[config.mk]
export PLATFORM = asap7
export DESIGN_NAME = router_input_ctrl_flat
export DESIGN_NICKNAME = d
export VERILOG_FILES = /design/src/rtl/router_input_ctrl_if.sv /design/src/rtl/router_input_ctrl.sv /design/src/flat_wrapper.sv
export SDC_FILE = /design/constraint.sdc
export NUM_CORES = 1
export LEC_CHECK = 0
export ABC_CLOCK_PERIOD_IN_PS = 260
export BUFFER_PORTS_ARGS = -buffer_cell BUFx2_ASAP7_75t_R
export CAP_MARGIN = 20
export CORE_MARGIN = 1.2
export CORE_UTILIZATION = 53
export CORNER = TC
export CTS_CLUSTER_DIAMETER = 10
export DETAILED_ROUTE_END_ITERATION = 10
export PLACE_DENSITY = 0.83
export REMOVE_ABC_BUFFERS = 1
export SYNTH_ARGS = -nofsm -noshare
export SYNTH_HDL_FRONTEND = slang
export SYNTH_SLANG_ARGS = --single-unit
[constraint.sdc]
# times in ps, capacitances in fF
create_clock -name clk -period 260 [get_ports clk]
set_input_delay 13 -clock clk [delete_from_list [all_inputs] [get_ports clk]]
set_output_delay 13 -clock clk [all_outputs]
set_load 5 [all_outputs]
[src/rtl/router_input_ctrl_if.sv]
`default_nettype none
// ============================================================================
//  Module      : router_input_ctrl_if
//  Description : Handshake/bus bundle of one router input port. The link side
//                is send_in/data_in/ready_in; the output-controller side is
//                req/data_out/clear.
//  Revision    : 1.0 - initial release
// ============================================================================
interface router_input_ctrl_if #(
  parameter int DATA_W = 64
) ();
  logic              send_in;
  logic [DATA_W-1:0] data_in;
  logic              ready_in;
  logic [4:0]        req;
  logic [DATA_W-1:0] data_out;
  logic [4:0]        clear;

  // Upstream link plus the output controllers (environment side)
  modport master (
    output send_in, data_in, clear,
    input  ready_in, req, data_out
  );

  // The input controller itself
  modport slave (
    input  send_in, data_in, clear,
    output ready_in, req, data_out
  );
endinterface
`default_nettype wire

[src/rtl/router_input_ctrl.sv]
`default_nettype none
// ============================================================================
//  Module      : router_input_ctrl
//  Description : Per-port ingress stage of the mesh router. Two virtual-channel
//                buffers alternate between receiving from the link and
//                presenting to the output controllers, selected by the
//                router-wide polarity. XY route is computed on write and the
//                consumed hop field is decremented.
//  Revision    : 1.0 - initial release
// ============================================================================
module router_input_ctrl #(
  parameter int DATA_W = 64,
  parameter int HOP_W  = 4,
  parameter int CNT_W  = 16
) (
  input  wire logic             clk,
  input  wire logic             reset,
  input  wire logic             polarity,
  router_input_ctrl_if.slave    bus,
  output logic                  vc_err,
  output logic [CNT_W-1:0]      pkt_cnt
);

  // Header field positions, counted down from the MSB
  localparam int VC_BIT   = DATA_W - 1;
  localparam int XDIR_BIT = DATA_W - 2;
  localparam int YDIR_BIT = DATA_W - 3;
  localparam int HX_LSB   = DATA_W - 4 - HOP_W;
  localparam int HY_LSB   = HX_LSB - HOP_W;

  // One-hot output requests, same bit order as clear
  localparam logic [4:0] R_PE = 5'b00001;
  localparam logic [4:0] R_S  = 5'b00010;
  localparam logic [4:0] R_N  = 5'b00100;
  localparam logic [4:0] R_E  = 5'b01000;
  localparam logic [4:0] R_W  = 5'b10000;

  logic              link_vc;
  logic              int_vc;
  logic [HOP_W-1:0]  hx_in;
  logic [HOP_W-1:0]  hy_in;
  logic [4:0]        route_in;
  logic [DATA_W-1:0] routed_in;
  logic              accept;
  logic              wrong_vc;
  logic              release_int;

  logic [DATA_W-1:0] storage_q [2];
  logic [DATA_W-1:0] storage_d [2];
  logic [4:0]        route_q   [2];
  logic [4:0]        route_d   [2];
  logic [1:0]        valid_q;
  logic [1:0]        valid_d;
  logic              vc_err_q;
  logic              vc_err_d;
  logic [CNT_W-1:0]  pkt_cnt_q;
  logic [CNT_W-1:0]  pkt_cnt_d;

  // Link VC receives, the other VC forwards internally
  assign link_vc = ~polarity;
  assign int_vc  = polarity;

  assign hx_in = bus.data_in[HX_LSB +: HOP_W];
  assign hy_in = bus.data_in[HY_LSB +: HOP_W];

  // XY routing of the incoming packet: X first, then Y, then eject to PE
  always_comb begin
    routed_in = bus.data_in;
    route_in  = R_PE;
    if (hx_in != '0) begin
      route_in                  = bus.data_in[XDIR_BIT] ? R_W : R_E;
      routed_in[HX_LSB +: HOP_W] = hx_in - HOP_W'(1);
    end else if (hy_in != '0) begin
      route_in                  = bus.data_in[YDIR_BIT] ? R_S : R_N;
      routed_in[HY_LSB +: HOP_W] = hy_in - HOP_W'(1);
    end
  end

  assign accept      = bus.send_in && !valid_q[link_vc] && (bus.data_in[VC_BIT] == link_vc);
  assign wrong_vc    = bus.send_in && (bus.data_in[VC_BIT] != link_vc);
  assign release_int = valid_q[int_vc] && ((bus.clear & route_q[int_vc]) != 5'b00000);

  // Next-state for both VC buffers, the error flag and the counter.
  // Accept and release always target different buffers, so both may fire.
  always_comb begin
    storage_d = storage_q;
    route_d   = route_q;
    valid_d   = valid_q;
    vc_err_d  = vc_err_q;
    pkt_cnt_d = pkt_cnt_q;

    if (release_int) begin
      valid_d[int_vc]   = 1'b0;
      storage_d[int_vc] = '0;
    end

    if (accept) begin
      valid_d[link_vc]   = 1'b1;
      storage_d[link_vc] = routed_in;
      route_d[link_vc]   = route_in;
      if (pkt_cnt_q != '1) begin
        pkt_cnt_d = pkt_cnt_q + CNT_W'(1);
      end
    end

    if (wrong_vc) begin
      vc_err_d = 1'b1;
    end
  end

  // State registers with synchronous reset
  always_ff @(posedge clk) begin
    if (reset) begin
      storage_q <= '{default: '0};
      route_q   <= '{default: '0};
      valid_q   <= '0;
      vc_err_q  <= 1'b0;
      pkt_cnt_q <= '0;
    end else begin
      storage_q <= storage_d;
      route_q   <= route_d;
      valid_q   <= valid_d;
      vc_err_q  <= vc_err_d;
      pkt_cnt_q <= pkt_cnt_d;
    end
  end

  // Only the internally active VC is visible to the output controllers
  assign bus.ready_in = ~valid_q[link_vc];
  assign bus.req      = valid_q[int_vc] ? route_q[int_vc] : 5'b00000;
  assign bus.data_out = valid_q[int_vc] ? storage_q[int_vc] : '0;
  assign vc_err       = vc_err_q;
  assign pkt_cnt      = pkt_cnt_q;

endmodule
`default_nettype wire

[src/flat_wrapper.sv]
// flat-port wrapper written by rule: the top's interface ports become plain ports
module router_input_ctrl_flat 
#(
  parameter int DATA_W = 64,
  parameter int HOP_W  = 4,
  parameter int CNT_W  = 16
)
  (clk, reset, polarity, vc_err, pkt_cnt, bus_send_in, bus_data_in, bus_clear, bus_ready_in, bus_req, bus_data_out);
  router_input_ctrl_if #(.DATA_W(DATA_W)) bus_i ();
  input  wire logic clk;
  input  wire logic reset;
  input  wire logic polarity;
  output logic vc_err;
  output logic [CNT_W-1:0] pkt_cnt;
  input wire logic [$bits(bus_i.send_in)-1:0] bus_send_in;
  input wire logic [$bits(bus_i.data_in)-1:0] bus_data_in;
  input wire logic [$bits(bus_i.clear)-1:0] bus_clear;
  output wire logic [$bits(bus_i.ready_in)-1:0] bus_ready_in;
  output wire logic [$bits(bus_i.req)-1:0] bus_req;
  output wire logic [$bits(bus_i.data_out)-1:0] bus_data_out;
  assign bus_i.send_in = bus_send_in;
  assign bus_i.data_in = bus_data_in;
  assign bus_i.clear = bus_clear;
  assign bus_ready_in = bus_i.ready_in;
  assign bus_req = bus_i.req;
  assign bus_data_out = bus_i.data_out;
  router_input_ctrl #(.DATA_W(DATA_W), .HOP_W(HOP_W), .CNT_W(CNT_W)) u_core (.clk(clk), .reset(reset), .polarity(polarity), .bus(bus_i), .vc_err(vc_err), .pkt_cnt(pkt_cnt));
endmodule
**After elaboration in Yosys (flattened, before gate mapping)**

Index checks and enable logic that the tools add are counted.

- Register bits: 157
- Bits of input ports: 73
- Output and inout bits: 87
- Word-level logic and storage cells: 79

- $add $sub $neg: 3
- Magnitude comparators: 8
- Eq/ne operators: 3
- Muxes and demuxes: 35
- Bitwise operators: 10
- Reduce and logical (&&, ||, !) cells: 13

Operator list:

| cell | count |
|---|---|
| 64-bit 2-to-1 mux | 6 |
| 128-bit 2-to-1 mux | 2 |
| 128-bit AND | 1 |
| 128-bit bitwise mux | 1 |
| 64-bit demux with 1-bit select | 2 |
| 128-bit inverter | 1 |
| 5-bit 2-to-1 mux | 8 |
| 16-bit by 1-bit adder with 16-bit output, second input constant | 1 |
| 16-bit inequality test, second input constant | 1 |
| 4-bit 2-to-1 mux | 3 |
| 10-bit bitwise mux | 1 |
| 1-bit logical AND | 8 |
| 4-bit nonzero test | 2 |
| 4-bit by 1-bit subtractor with 4-bit output, second input constant | 2 |
| 1-bit 2-to-1 mux | 6 |
| 5-bit AND | 1 |
| 5-bit demux with 1-bit select | 1 |
| 5-bit nonzero test | 1 |
| 2-bit greater-or-equal comparator, second input constant | 2 |
| 1-bit by 2-bit less-than comparator with 1-bit output, second input constant | 2 |
| 2-bit by 1-bit less-than comparator with 1-bit output, second input constant | 2 |
| 2-bit 2-to-1 mux | 2 |
| 1-bit inverter with 2-bit output | 2 |
| 3-bit 2-to-1 mux | 1 |
| 10 further kinds | 13 |

**Depth between registers and ports, before layout**

Gate-level depths: netlist of the first run.

- Word-level depth: 10
- Mapped depth: 9
- Depth with buffers taken out: 6

**Worst setup path after synthesis of the first run**

Ideal clock, no wire load.

- Path type: flip-flop to flip-flop
- Start: reg u_core.pkt_cnt_q[2] (netlist: u_core.pkt_cnt[2])
- End: reg u_core.pkt_cnt_q[11] (netlist: u_core.pkt_cnt[11])
- Library setup time: 20.1 ps
- Arrival: 266.2 ps
- Data required time: 239.9 ps
- Setup slack: -26.3 ps
- Cell stages (with the launch flop): 7
- Path buffers: 1
- Clock period less this slack: 286.3 ps
- Cell sequence: DFFHQNx1 OR4x1 BUFx3 OR3x1 OR5x1 OAI21x1 OA211x2

- Longest elaborated chain between the ends: 2
- Elaborated cells on any way between the ends: 3
- Those cells by class: 1 x add/sub; 1 x eq/ne; 1 x reduce/logical

Ends and longest elaborated chain:

| element | RTL line | text |
|---|---|---|
| start, declared | router_input_ctrl.sv:56 | `logic [CNT_W-1:0] pkt_cnt_q;` |
| start signal, assigned | router_input_ctrl.sv:124 | `pkt_cnt_q <= pkt_cnt_d;` |
| branches (longest 2 deep; another with 16-bit by 1-bit adder with 16-bit output) | -- |  |

Several ways; the timed one is not identified.
A chain may end at the register's enable or synchronous reset.

**Final worst setup path of the first run**

- Start: reg u_core.valid_q[0]
- End: out bus_req[1]

- Longest elaborated chain between the ends: 3

Ends and longest elaborated chain:

| element | RTL line | text |
|---|---|---|
| start, declared | router_input_ctrl.sv:52 | `logic [1:0] valid_q;` |
| start signal, assigned | router_input_ctrl.sv:122 | `valid_q <= valid_d;` |
| 1-bit 2-to-1 mux (implied by the code) (2 in a row) | router_input_ctrl.sv:130 | `assign bus.req = valid_q[int_vc] ? route_q[int_vc] : 5'b00000;` |
| 5-bit 2-to-1 mux | router_input_ctrl.sv:130 |  |
| end, declared | flat_wrapper.sv:19 | `output wire logic [$bits(bus_i.req)-1:0] bus_req;` |

Every way passes these cells. The select of a mux whose other input is x is not followed.

==> metrics list, run 1 <==
* Outcome: complete, but fails checks
- The checks that failed: setup timing.
- Final Net Count: between 1,500 and 2,000
- Entering global routing, the biggest net connects 66 pins.
- In the post-route analysis, the smallest setup slack over all paths is -55.9 ps.
* Leading cell type by number of instances after synthesis: DFFHQNx1_ASAP7_75t_R
- The tightest min-delay check is of the in -> reg type.
* TritonCTS clock tree: built
- RSZ-0062 raised after global routing: yes
- Vertical die dimension: 18.6 um
- Per-instance average area after synthesis: 0.117 sq um
- Once detailed placement completed, the half-perimeter wirelength came to about 2100 um.
* Worst-Skew Late Latency: around 85 ps
- Area fraction of the dominant cell type after synthesis: 0.327
* Final hold violations: 0
- Distinct cell type count after synthesis: 31
- The synthesized design contains 157 register bits.
* Required arrival time at the worst endpoint: 247 ps
- The first detailed-routing pass took 4 iterations.
- Shortest clock period the worst path allows after layout: around 320 ps
- Finish-stage setup viols: about 210
* # IOs: 160
- Of all flip-flops after synthesis, the portion carrying an async set or reset was 0.
- Worst max-slew margin expressed relative to the limit: 0.402
* Final Hold Slack: between 0.9 and 1 ps
- Number of cell rows: between 50 and 60
- Transition time at the pin with the least slew margin: 191 ps
- Routed wire length: 3710 um
- In the routed design, unresolved DRC markers number 0.
- Detailed routing placed a total of approximately 1800 um of wire on M3.
* Most frequent cells after synthesis: DFFHQNx1_ASAP7_75t_R, INVx1_ASAP7_75t_R, OR3x1_ASAP7_75t_R
- Routed length on M4: about 530 um
- The repair_antennas step left the layout with diodes totalling 0.
* Worst IR drop on VDD: approximately 4.9 mV
- Buffers on Ports: 159
- Clock root cell: BUFx4_ASAP7_75t_R
- No sink is reached through more buffers than the 2 on the longest clock path.
- After global routing the overflow that remains totals 0.
- Critical Path Sink Type: primary output
- For this design the static power due to leakage is a little under 0.2 uW.
- After technology mapping, the gate count stands at approximately 1,200.
* Width of the chip: between 15 and 20 um
- Overall track demand over capacity in global routing: 0.121
- After synthesis, the cell types taking the most area are DFFHQNx1_ASAP7_75t_R, AOI21x1_ASAP7_75t_R, OR4x1_ASAP7_75t_R.
- For this design, the slowest cell found on the critical path is DFFHQNx1_ASAP7_75t_R.
* Die area: ~350 sq um
- Slew Viols, Final: 0
- H-tree Lvls: 4
- For this run, the number of Yosys warnings is 1.
* Global-route wire length before repair: between 5000 and 6000 um
- Of all nets on the critical path, the largest fanout is 24.
- Max-cap violations in this run came to 0.
- GP Congestion: 0.535
- Sequential element share of the synthesized area: 0.327
* Drt via density: about 8
* Number of buffers inserted during clock tree synthesis: 17
- Number of routed nets with antenna violations: 0
- The detailed router put a total of roughly 1200 um of wire on M2.
- The mapped netlist covers ~140 sq um.
- Worst Setup Start Kind: register
- Initial core utilization: 0.542
- The core region is about 260 sq um.
- The final route contains 12,800 vias.
- Type of the setup path with the least slack: reg -> out
* Synth area leader: DFFHQNx1_ASAP7_75t_R
* Initial DRC Count: 295
- Dividing the final minimum period by the clock period gives 1.22.
- Clock-pin slew was measured on the worst setup and hold paths at between 15 and 20 ps.
- Critical Path AT: 303 ps
- Place WS: -22.4 ps
- The via count of the first global-routing pass came to around 12,000.
* Highest cell delay on the worst timing path: slightly below 60 ps
* Critical-path cell list: NOR2x1 -> AO21x2 -> BUFx6f -> OA211x2 -> BUFx3
- After detailed routing, the average wire length per cell comes to 2.26 um.
* Number of buffer and inverter instances along the worst setup path: 2
* Most common flop cell mapped by yosys: DFFHQNx1_ASAP7_75t_R
- Of the cells placed in the final design, the portion with a size suffix greater than 1 is 0.452.
- The layout has 1,194 filler cells.
- TritonCTS Sinks: 157
- Pwr Density: between 10,000 and 15,000 nW/um^2
- For the final database, setup skew stands at about 5.2 ps.
* Syn-to-layout area delta: 29.2%
- Timing-limited maximum frequency: approximately 3200 MHz
- Among cell families on the critical path, the largest total delay comes from compound AO/OA/AOI/OAI gates.
==> power by group <==
| part | switching (uW) | total, uW | internal [uW] |
|---|---|---|---|
| sequential | 32.0 | 808 | 776 |
| clock | 304 | 719 | 415 |
| combinational | 243 | 495 | 252 |
==> per-layer routing <==
layer	vias up	share of wire	GRT usage
M7	-	0	0
M6	0	0	0
M5	0	0.030	0.0286
M4	126	0.14	0.0288
M3	1060	0.50	0.249
M2	6787	0.33	0.280
M1	4827	-	-
==> sequential cells by signal (all words and copies together), names as in the netlist <==
name,cells
u_core.pkt_cnt,16
u_core.storage_q,128
u_core.vc_err,1
u_core.valid_q,2
u_core.route_q,10
==> tightest hold or removal path: stages <==
cell                 delay, ps
BUFx2_ASAP7_75t_R           15
BUFx2_ASAP7_75t_R           17
BUFx2_ASAP7_75t_R           17
INVx1_ASAP7_75t_R            9
OA21x2_ASAP7_75t_R          22
AOI21x1_ASAP7_75t_R          9
==> cells by family (layout without fill, tap and decap cells) <==
logic type / Yosys count / in the layout / share of synthesized area
compound gates: 362 / 363 / 0.289
xor+xnor: 5 / 5 / 0.00573
buf+inv: 278 / 603 / 0.117
flops: 157 / 157 / 0.327
simple gates: 393 / 395 / 0.261
==> cell type report <==
cell class                 instances  area, sq um  area share
clock buffer                      24         5.00      0.0277
timing repair buffer             415         40.4       0.223
inverter                         156         6.85      0.0379
clock inverter                     8        0.962     0.00532
multi-input combinational        763         78.3       0.433
tap                              118         3.44      0.0190
sequential                       157         45.8       0.253
==> cells in the final DEF, fill, tap and decap left out, types with 3 or more instances in the layout <==
cell	n
BUFx12f_ASAP7_75t_R	11
OA21x2_ASAP7_75t_R	116
INVx5_ASAP7_75t_R	3
OA211x2_ASAP7_75t_R	90
XNOR2x2_ASAP7_75t_R	5
OAI21x1_ASAP7_75t_R	12
BUFx4_ASAP7_75t_R	3
BUFx6f_ASAP7_75t_R	83
OR2x2_ASAP7_75t_R	9
BUFx2_ASAP7_75t_R	238
AND2x2_ASAP7_75t_R	7
AO21x2_ASAP7_75t_R	3
NAND2x1_ASAP7_75t_R	91
INVx1_ASAP7_75t_R	154
AND3x1_ASAP7_75t_R	19
NOR2x1_ASAP7_75t_R	8
OR4x1_ASAP7_75t_R	120
INVx3_ASAP7_75t_R	3
BUFx10_ASAP7_75t_R	22
BUFx3_ASAP7_75t_R	72
AO21x1_ASAP7_75t_R	19
DFFHQNx1_ASAP7_75t_R	157
AOI21x1_ASAP7_75t_R	116
OR3x2_ASAP7_75t_R	3
BUFx4f_ASAP7_75t_R	6
AND4x1_ASAP7_75t_R	8
OR3x1_ASAP7_75t_R	124
==> per-stage QoR <==
stage                util  total power, uW  instance area (sq um)  setup TNS (ps)  instances
floorplan               -             1090                    130          -44902       1073
global placement    0.598             1210                    154           -1795       1429
detailed placement  0.598             1210                    154           -2182       1429
CTS                 0.684             1990                    177           -4797       1619
global route        0.700             2060                    181           -8821       1641
finish              0.700             2020                    181           -8046       1641
==> what timing repair did <==
item / in CTS / in global routing
setup endpoints to repair: 207 / 209
endpoints found under the hold margin: 136 / 0
gates resized for setup: 135 / 70
hold buffers: 126 / 0
cloned: 15 / 8
pin swaps: 102 / 85
setup buffers: 17 / 16
==> final timing paths <==
| path | start | endpoint | slack, ps | cells past startpoint |
|---|---|---|---|---|
| hold reg to reg | u_core.storage_q[123] | u_core.storage_q[123] | 66 | 2 |
| setup / recovery | u_core.valid_q[0] | bus_req[1] | -56 | 5 |
| setup reg to reg | u_core.valid_q[0] | u_core.route_q[9] | -46 | 6 |
| hold / removal | bus_data_in[16] | u_core.storage_q[16] | 0.9 | 6 |
Note: power is estimated with default switching activity, not from simulation.
==> run 2, diff against run 1 <==
Settings changed: CORE_ASPECT_RATIO from default to 1.4, CORE_UTILIZATION 53 to 25, PLACE_DENSITY 0.83 to 0.49.
==> run 2 against run 1 <==
Fmax rose by 1.9%. Largest power group is now the clock network. Non-clock buffer count rose by 42. Via count fell by 2.5%. Total power rose by 15%. Largest cell class unchanged. The flow still finishes with violations (setup timing). Highest routed layer unchanged.
==> metrics list, run 2 (synthesis gave the netlist of run 1 again) <==
- The worst path arrival time is 297 ps (-6 ps).
- The residual DRC count was 0 (unchanged).
- Transition time at the pin with the least slew margin: 132 ps (-59.7 ps)
- The number of levels the H-tree was split into came to 4 (unchanged).
- The period utilization was 1.19 (-0.0231).
- Max Buffers Root-to-Sink: 2 (unchanged)
- Initial DRC Count: 232 (-21%)
- The die height was 30.4 um (+63%).
* Slew Viols, Final: 0 (unchanged)
* Fraction of final layout cells with drive strength greater than 1: 0.464 (+0.0118)
- Biggest fanout along the worst timing path: 18 (-25%)
* Routed length on M4: 273 um (-49%)
- Reg2reg path depth: 7 (+1)
* Total overflow reported by the global router: 0 (unchanged)
- The routability-driven placement congestion ratio is 0.523 (-2.4%).
* Required arrival time at the worst endpoint: 247 ps (about the same)
- The routed length on M2 came to 1700 um (+39%).
- Register containing the most flip-flops in the final layout: u_core.storage_q
- Logic gate share of total power: 0.225 (-0.020)
- The final hold violation count was 0 (unchanged).
- Type of the setup path with the least slack: reg -> out
- Worst Hold Endpoint: u_core.storage_q[66]
- The worst-case setup margin in the final layout is -49.9 ps (+6.00 ps).
- The power density of the placed cells was 12,100 nW/um^2 (+8.5%).
- Worst max-slew margin expressed relative to the limit: 0.589 (+0.187)
- The clock share of power is 0.427 (+0.071).
- The number of placement rows is 103 (+75%).
* Initial core utilization: 0.252 (-0.290)
- Flip-flop count of the largest register after layout: 128 (unchanged)
- The area enclosed by the die boundary came to 680 sq um (+96%).
- Switching share of power: 0.264 (-0.0225)
* Shortest clock period the worst path allows after layout: 310 ps (-6.00 ps)
- Drt via density: 7.06 (-9.5%)
- Final non-filler cell total: 1,768 (+7.7%)
- STA classifies the critical path endpoint as a primary output.
- Min-Delay Path Depth: 6 (unchanged)
- Hold Startpoint: bus_data_in[2]
- Relative to the synthesized area, the layout overhead comes to 37.5%.
- Sequential fraction of design power: 0.348 (-0.051)
- RSZ-0062 raised after global routing: yes
* End of the worst register-to-register path: u_core.storage_q[14]
* Failing checks: setup timing
- The pre-CTS setup slack was -23.0 ps (-0.641 ps).
* Via count of the first global-routing pass: 11,800 (+1.8%)
* Maximum number of pins on one net before global-route repair: 57 (-14%)
- Number of buffers inserted during clock tree synthesis: 17 (unchanged)
* Iteration count of the initial detailed-routing pass: 4 (unchanged)
* Finish-stage setup viols: 201 (-4.7%)
- Global-route wire length before repair: 6410 um (+15%)
- Most used cells in the layout excluding fill and tap cells: BUFx2_ASAP7_75t_R, DFFHQNx1_ASAP7_75t_R, INVx1_ASAP7_75t_R
- The tree is rooted in a BUFx8_ASAP7_75t_R.
* Worst-Skew Late Latency: 83 ps (-2 ps)
- TritonCTS clock tree: built
- Width of the chip: 22.4 um (+20%)
* TritonCTS Sinks: 157 (unchanged)
* R2R Setup Slk: -42 ps (+4 ps)
* Largest clock skew in the final design: 8.64 ps (+3.42 ps)
- The number of nets with antenna violations after routing came to 0 (unchanged).
* Wire length per cell: 2.39 um (+5.7%)
- The peak clock frequency supported by timing was 3230 MHz (+1.9%).
- # IOs: 160 (unchanged)
- The number of placed cells counting well taps is 1,556 (+8.9%).
- The highest metal layer carrying signal wires in the routed design is M5.
- The run finished, with violations left.
- The clock-pin slew of the registers on the worst-case setup and hold paths came to 14 ps (-5 ps).
- In this run the critical register-to-register path is launched from u_core.route_q[4].
- Core Box Area: 554 sq um (+110%)
- The net count reported at finish was 1,623 (+2.5%).
- The routed wire length is 4220 um (+14%).
* Worst IR drop on VDD: 7.19 mV (+47%)
* Max_cap viols: 0 (unchanged)
- Antenna Cells: 0 (unchanged)
* Buffers on Ports: 159 (unchanged)
* Leading cell type in the layout, fill and taps excluded: BUFx2_ASAP7_75t_R
- Power Internal: 1720 uW (+19%)
* Routed vias: 12,500 (-2.5%)
* Worst Setup Start Kind: register
- The switching power summed over all nets is 616 uW (+6.4%).
- Leakage power figure: 0.211 uW (+9.5%)
- In this run the worst hold path is classified as in -> reg.
- The overall fraction of global-route tracks in use was 0.0740 (-0.0467).
- Post-detail-place hpwl: 2820 um (+32%)
- The wire length on M3 was 2140 um (+16%).
==> run 2: changes by cell type in the layout (fill, tap and decap cells not counted), sizes merged <==
cell / previous run / this run
CKINVDC: 1 / 0
BUF: 439 / 485
OR3: 127 / 125
INV: 163 / 159
OAI21: 12 / 13
AO21: 22 / 21
==> run 2: worst max-delay path: stages, from the launching register on <==
cell,delay (ps)
DFFHQNx1_ASAP7_75t_R,57
NOR2x1_ASAP7_75t_R,19
AO21x2_ASAP7_75t_R,40
BUFx6f_ASAP7_75t_R,28
OA211x2_ASAP7_75t_R,42
BUFx3_ASAP7_75t_R,24
==> run 2: stage by stage <==
stage,total power [uW],hold WS [ps],instance area [sq um],setup TNS (ps),utilization
detailed placement,1250,50.0,162,-2877,0.292
finish,2330,5.30,192,-7106,0.347
global placement,1250,50.1,162,-3053,0.292
floorplan,1090,7.71,130,-44902,-
global route,2390,1.34,192,-9366,0.347
CTS,2340,0.272,189,-7188,0.342
==> run 2: area by class of cell <==
type	count	area [sq um]
fill	2673	362
sequential	157	45.8
tap	206	6.01
clock inverter	3	0.292
clock buffer	28	8.00
multi-input combinational	761	78.0
timing repair buffer	457	47.4
inverter	156	6.85
==> run 2: worst max path at each step <==
stage / depth (start not counted) / to / from / slack [ps]
finish: 5 / bus_data_out[7] / u_core.valid_q[0] / -50
global route: 5 / bus_data_out[32] / u_core.valid_q[0] / -66
CTS: 5 / bus_data_out[7] / u_core.valid_q[0] / -58
detailed placement: 7 / u_core.storage_q[14] / u_core.route_q[4] / -23
global placement: 7 / u_core.storage_q[14] / u_core.route_q[4] / -24
floorplan: 4 / u_core.storage_q[53] / polarity / -318
==> run 2: timing repair <==
| action | 4_1_cts | 5_1_grt |
|---|---|---|
| hold endpoints to repair | 135 | 0 |
| setup buffers | 11 | 8 |
| endpoints found under the setup margin | 204 | 208 |
| gates cloned | 11 | 3 |
| hold buffers | 151 | 0 |
| pin swaps | 136 | 20 |
| gates resized for setup | 189 | 65 |
==> run 2: power groups by stage <==
| stage | logic, uW | registers [uW] | clock network (uW) |
|---|---|---|---|
| after CTS | 515 | 811 | 1010 |
| after global routing | 550 | 813 | 1030 |
| after global placement | 415 | 832 | 0 |
| after detailed placement | 417 | 832 | 0 |
| final | 525 | 811 | 997 |
| after floorplan | 257 | 829 | 0 |
==> run 2: routing by layer <==
layer,up-vias,track usage
M1,4903,-
M2,6893,0.166
M3,577,0.155
M4,101,0.0195
M5,0,0.0184
M6,0,0
M7,-,0
